--- src/rtl/jam_cost_table.sv ---
// Cost matrix store for the job-assignment search engine: loads an 8x8 matrix over a
// valid/ready stream, serves combinational reads and accumulates the row-minimum lower bound.
module jam_cost_table #(
    parameter int N_WORKER = 8,
    parameter int COST_W   = 7,
    parameter int SUM_W    = 10
) (
    input  logic              CLK,
    input  logic              RST,
    input  logic              in_valid,
    output logic              in_ready,
    input  logic [COST_W-1:0] in_data,
    input  logic              in_last,
    input  logic              reload,
    input  logic [2:0]        W,
    input  logic [2:0]        J,
    output logic [COST_W-1:0] Cost,
    output logic              table_ready,
    output logic              load_err,
    output logic [SUM_W-1:0]  LowerBound
);

    localparam int N_ENTRY = N_WORKER * N_WORKER;
    localparam logic [COST_W-1:0] COST_MAX = '1;

    typedef enum logic [1:0] {IDLE, LOAD, READY, ERR} state_t;

    state_t             state_reg, state_next;
    logic [5:0]         cnt_reg;
    logic [COST_W-1:0]  row_min_reg;
    logic [SUM_W-1:0]   lower_bound_reg;
    logic [COST_W-1:0]  mem_reg [N_ENTRY];
    logic [N_ENTRY-1:0] wr_en;
    logic               accept;
    logic               restart;
    logic [COST_W-1:0]  cand_min;

    assign accept   = in_valid && (state_reg == LOAD);
    assign restart  = reload && ((state_reg == READY) || (state_reg == ERR));
    assign cand_min = (in_data < row_min_reg) ? in_data : row_min_reg;

    // One-hot write decode from the entry counter
    generate
        for (genvar gi = 0; gi < N_ENTRY; gi++) begin : g_wr_en
            assign wr_en[gi] = accept && (cnt_reg == 6'(gi));
        end
    endgenerate

    always_ff @(posedge CLK) begin
        if (RST) begin
            state_reg <= IDLE;
        end else begin
            state_reg <= state_next;
        end
    end

    always_comb begin
        state_next = state_reg;
        case (state_reg)
            IDLE:  state_next = LOAD;
            LOAD: begin
                if (accept) begin
                    if (cnt_reg == 6'd63) begin
                        state_next = in_last ? READY : ERR;
                    end else if (in_last) begin
                        state_next = ERR;
                    end
                end
            end
            READY: if (reload) state_next = LOAD;
            ERR:   if (reload) state_next = LOAD;
            default: state_next = IDLE;
        endcase
    end

    // Counter and running lower bound; a row closes on its eighth entry
    always_ff @(posedge CLK) begin
        if (RST || restart) begin
            cnt_reg         <= '0;
            row_min_reg     <= COST_MAX;
            lower_bound_reg <= '0;
        end else if (accept) begin
            cnt_reg <= cnt_reg + 6'd1;
            if (cnt_reg[2:0] == 3'd7) begin
                lower_bound_reg <= lower_bound_reg + SUM_W'(cand_min);
                row_min_reg     <= COST_MAX;
            end else begin
                row_min_reg <= cand_min;
            end
        end
    end

    // Array survives reload; only reset clears it
    always_ff @(posedge CLK) begin
        for (int i = 0; i < N_ENTRY; i++) begin
            if (RST) begin
                mem_reg[i] <= '0;
            end else if (wr_en[i]) begin
                mem_reg[i] <= in_data;
            end
        end
    end

    assign Cost        = mem_reg[{W, J}];
    assign in_ready    = (state_reg == LOAD);
    assign table_ready = (state_reg == READY);
    assign load_err    = (state_reg == ERR);
    assign LowerBound  = lower_bound_reg;

endmodule

--- config.mk ---
export PLATFORM = ihp-sg13g2
export DESIGN_NAME = jam_cost_table
export DESIGN_NICKNAME = d
export VERILOG_FILES = /design/src/rtl/jam_cost_table.sv
export SDC_FILE = /design/constraint.sdc
export NUM_CORES = 1
export LEC_CHECK = 0
export ABC_CLOCK_PERIOD_IN_PS = 2400
export BUFFER_PORTS_ARGS = -buffer_cell sg13g2_buf_2
export CAP_MARGIN = 20
export CORE_MARGIN = 35
export CORE_UTILIZATION = 59
export CTS_CLUSTER_DIAMETER = 200
export DETAILED_ROUTE_END_ITERATION = 8
export PLACE_DENSITY_LB_ADDON = 0.08
export SYNTH_ARGS = -nofsm -noshare
export SYNTH_HDL_FRONTEND = slang
export SYNTH_SLANG_ARGS = --single-unit
--- constraint.sdc ---
create_clock -name CLK -period 2.4 [get_ports CLK]
set_clock_uncertainty 0.1 [all_clocks]
set_input_delay 0.24 -clock CLK [delete_from_list [all_inputs] [get_ports CLK]]
set_output_delay 0.24 -clock CLK [all_outputs]
set_load 0.01 [all_outputs]
==> results.md <==
* Largest net degree at the start of global routing at 17
* Maxcap violations at 0
* Number of global-route vias before repair at around 18,000
* Data required, critical path at around 2.1 ns
* First-pass GRT wire length at 135.5 mm
* Register bit total from synthesis at 473
* Max stage delay on crit path at 0.32 ns
* CP endpoint kind: output port
* CTS buffer count at a little under 80
* PortBufs at 37
* Fin util at 70.50%
* Crit-path cells: buf_2, buf_8, buf_1, buf_2, mux4_1, mux4_1, mux4_1, buf_2
* Antenna-violating nets left at 0
* Critical path class: in2out
* Sequential share of the synthesized area at 51.46%
* Post-Route WL at 89.47 mm
* DPL Wire Length at around 68 mm
* Setup-failing EPs final at 0
* Gpl congestion at ~0.48
* Inserted Diodes at 0
* Final Non-Filler Cells at approximately 2,800
* Total number of vias at between 15,000 and 20,000
* Hold Path Class: in2reg
* TritonCTS clock tree: done
* Synth area leaders: dfrbpq_1 (51%), mux4_1 (12%), mux2_1 (9.6%)
* CTS Root Cell: buf_8
* Period utilization at a little over nine tenths
* CTS Buffer Depth at 3
* Unrepaired setup endpoints after global routing: false
* Fill cells at ~3,300
* Slew @ Worst Pin at about 0.53 ns
* Routed wl Metal3 at approximately 40 mm
* Tot Pwr at between 0.015 and 0.02 W
* Synth cell types at 39
* Largest register FFs at 448
* Share of cells above drive strength 1 at just over 6%
* Startpoint types: input port
* Final worst setup slack at approximately 0.11 ns
* Highest Clock Rate at ~440 MHz
* Setup TNS at 0 ns
* Nets at between 2,000 and 3,000
* Slew Limit Headroom at a little under 80%
* Antenna violations before repair at 0
* Mapped Cells at 2,125
* Die Y at approximately 350 microns
* Hold path start: reload
* Crit-path max FO at 8
* Vias per Instance at between 6 and 7
* Crit path DAT at between 1.5 and 2 ns
* Cell accounting for the most synthesized area: dfrbpq_1
* Max-fanout violation count at 1
* Worst slack, placed at about 0.09 ns
* Leak at about 1700 nW
* Core box area at roughly 0.075 sq mm
* CP max-delay cell: mux4_1
* Pwr dens at roughly 360 mW/mm^2
* YS warnings at 1
* Status: complete, but fails checks
* Setup Buffers After CTS at 0
* Gr ovfl total at 0
* Area delta synth->final at 17.62%
* Most numerous cell in the Yosys netlist: dfrbpq_1
* Top-area cell type share of the netlist area at approximately half
* Post-synth top cells: dfrbpq_1 (473), nor2b_1 (249), mux2_1 (239)
* Worst Reg-to-Reg Cells at 6
* Initial core utilization at 59.94%
* Num rows at just over 70
* # Taps at 0
* Drt initial violations at just over 900
* WL per Instance at ~32 microns
* R2r setup slk at between 0.2 and 0.3 ns
* Io pins at 38
* Area of the mapped netlist at around 0.045 sq mm
* Top_reg_cell synth: dfrbpq_1
* Hold path depth at 5
* Die ar. at ~0.12 sq mm
* Die W at 346.2 microns
* Routed Metal2 length at ~48 mm
* FF-to-FF End: mem_reg[22][6]
* WL Metal4 at 2.109 mm
* RR Startpoint: state_reg[1]
* # resized after CTS at 0
* H-tree depth at 4
* # hold bufs at CTS at 7
* Worst-Skew Late Latency at ~0.4 ns
* Final-report max-slew violation count at 0
* Placed Cells at 2,707
* Hold EP: state_reg[0]
* GRT Overall Usage at 9.494%
* # DRC at 0
* Crit path time final at 2.293 ns
* Final hold violation count at 0
* DR pass1 iterations at 5
* Avg Cell Area, Syn at ~21 sq um
* Max VDD drop at about 11,000 uV
* Violated checks: fanout limit
* Clock Sinks at about 470
* Reg clk slew, reported paths at around 0.020 ns
area by class of cell:
class                   instances  area (sq um)  area share, %
repair buffers                378          3066          5.790
tie cells                     473          3433          6.482
inverters                       9         56.25         0.1062
multi-input cells            1381         19530          36.87
flip-flops and latches        473         23170          43.75
clock buffers                  82          3698          6.982
clock inverters                 1         5.443        0.01028
worst max-delay path, delay by kind of cell:
kind / cells / cell delay (ns)
buf+inv: 5 / 0.84
mux: 3 / 0.86
per-layer routing:
layer	vias up	part of all wire, %	GRT usage, %
Metal5	-	0.11	0
Metal4	20	2.4	0.09310
Metal3	297	44	15.16
Metal2	8203	54	23.52
Metal1	8863	-	-
power breakdown:
group          switching, W  internal (W)
Sequential        0.0000127        0.0107
Clock               0.00243       0.00493
Combinational      0.000447      0.000422
Total               0.00289        0.0160
how the worst max path moves through the flow:
stage,startpoint,endpoint,slack [ns],cells past startpoint
floorplan,J[2],Cost[0],0.48,6
global placement,in_valid,mem_reg[26][6],0.28,7
detailed placement,J[2],Cost[6],0.09,8
CTS,J[2],Cost[6],0.08,8
global route,J[2],Cost[6],0.02,8
finish,J[2],Cost[6],0.11,8
logic make-up after synthesis:
kind of cell,share of synthesized area (%)
other,0.01612
AOI/OAI and AO/OA,5.577
buffers and inverters,5.146
and+or+nand+nor,15.23
xor gates and xnor gates,0.5803
DFF,51.46
muxes,21.99
metrics by stage:
step | hold slack, ns | area [sq um]
4_1_cts | 0.009373 | 52960
5_1_grt | 0.02642 | 52960
3_5_place_dp | 0.1888 | 49140
6_report | 0.04867 | 52960
3_3_place_gp | 0.1847 | 49130
2_1_floorplan | 0.1742 | 48450
placed cells by master (no fill, tap or decap), drive strengths merged, types with 9 or more instances in the layout:
cell type,n
xnor2,11
nand3b,175
nor3,12
buf,453
mux4,146
nand2,129
inv,10
dfrbpq,473
o21ai,237
and2,9
nor2b,249
nor2,46
nand2b,57
a21oi,15
mux2,239
tiehi,473
Note: power is estimated with default switching activity, not from simulation.
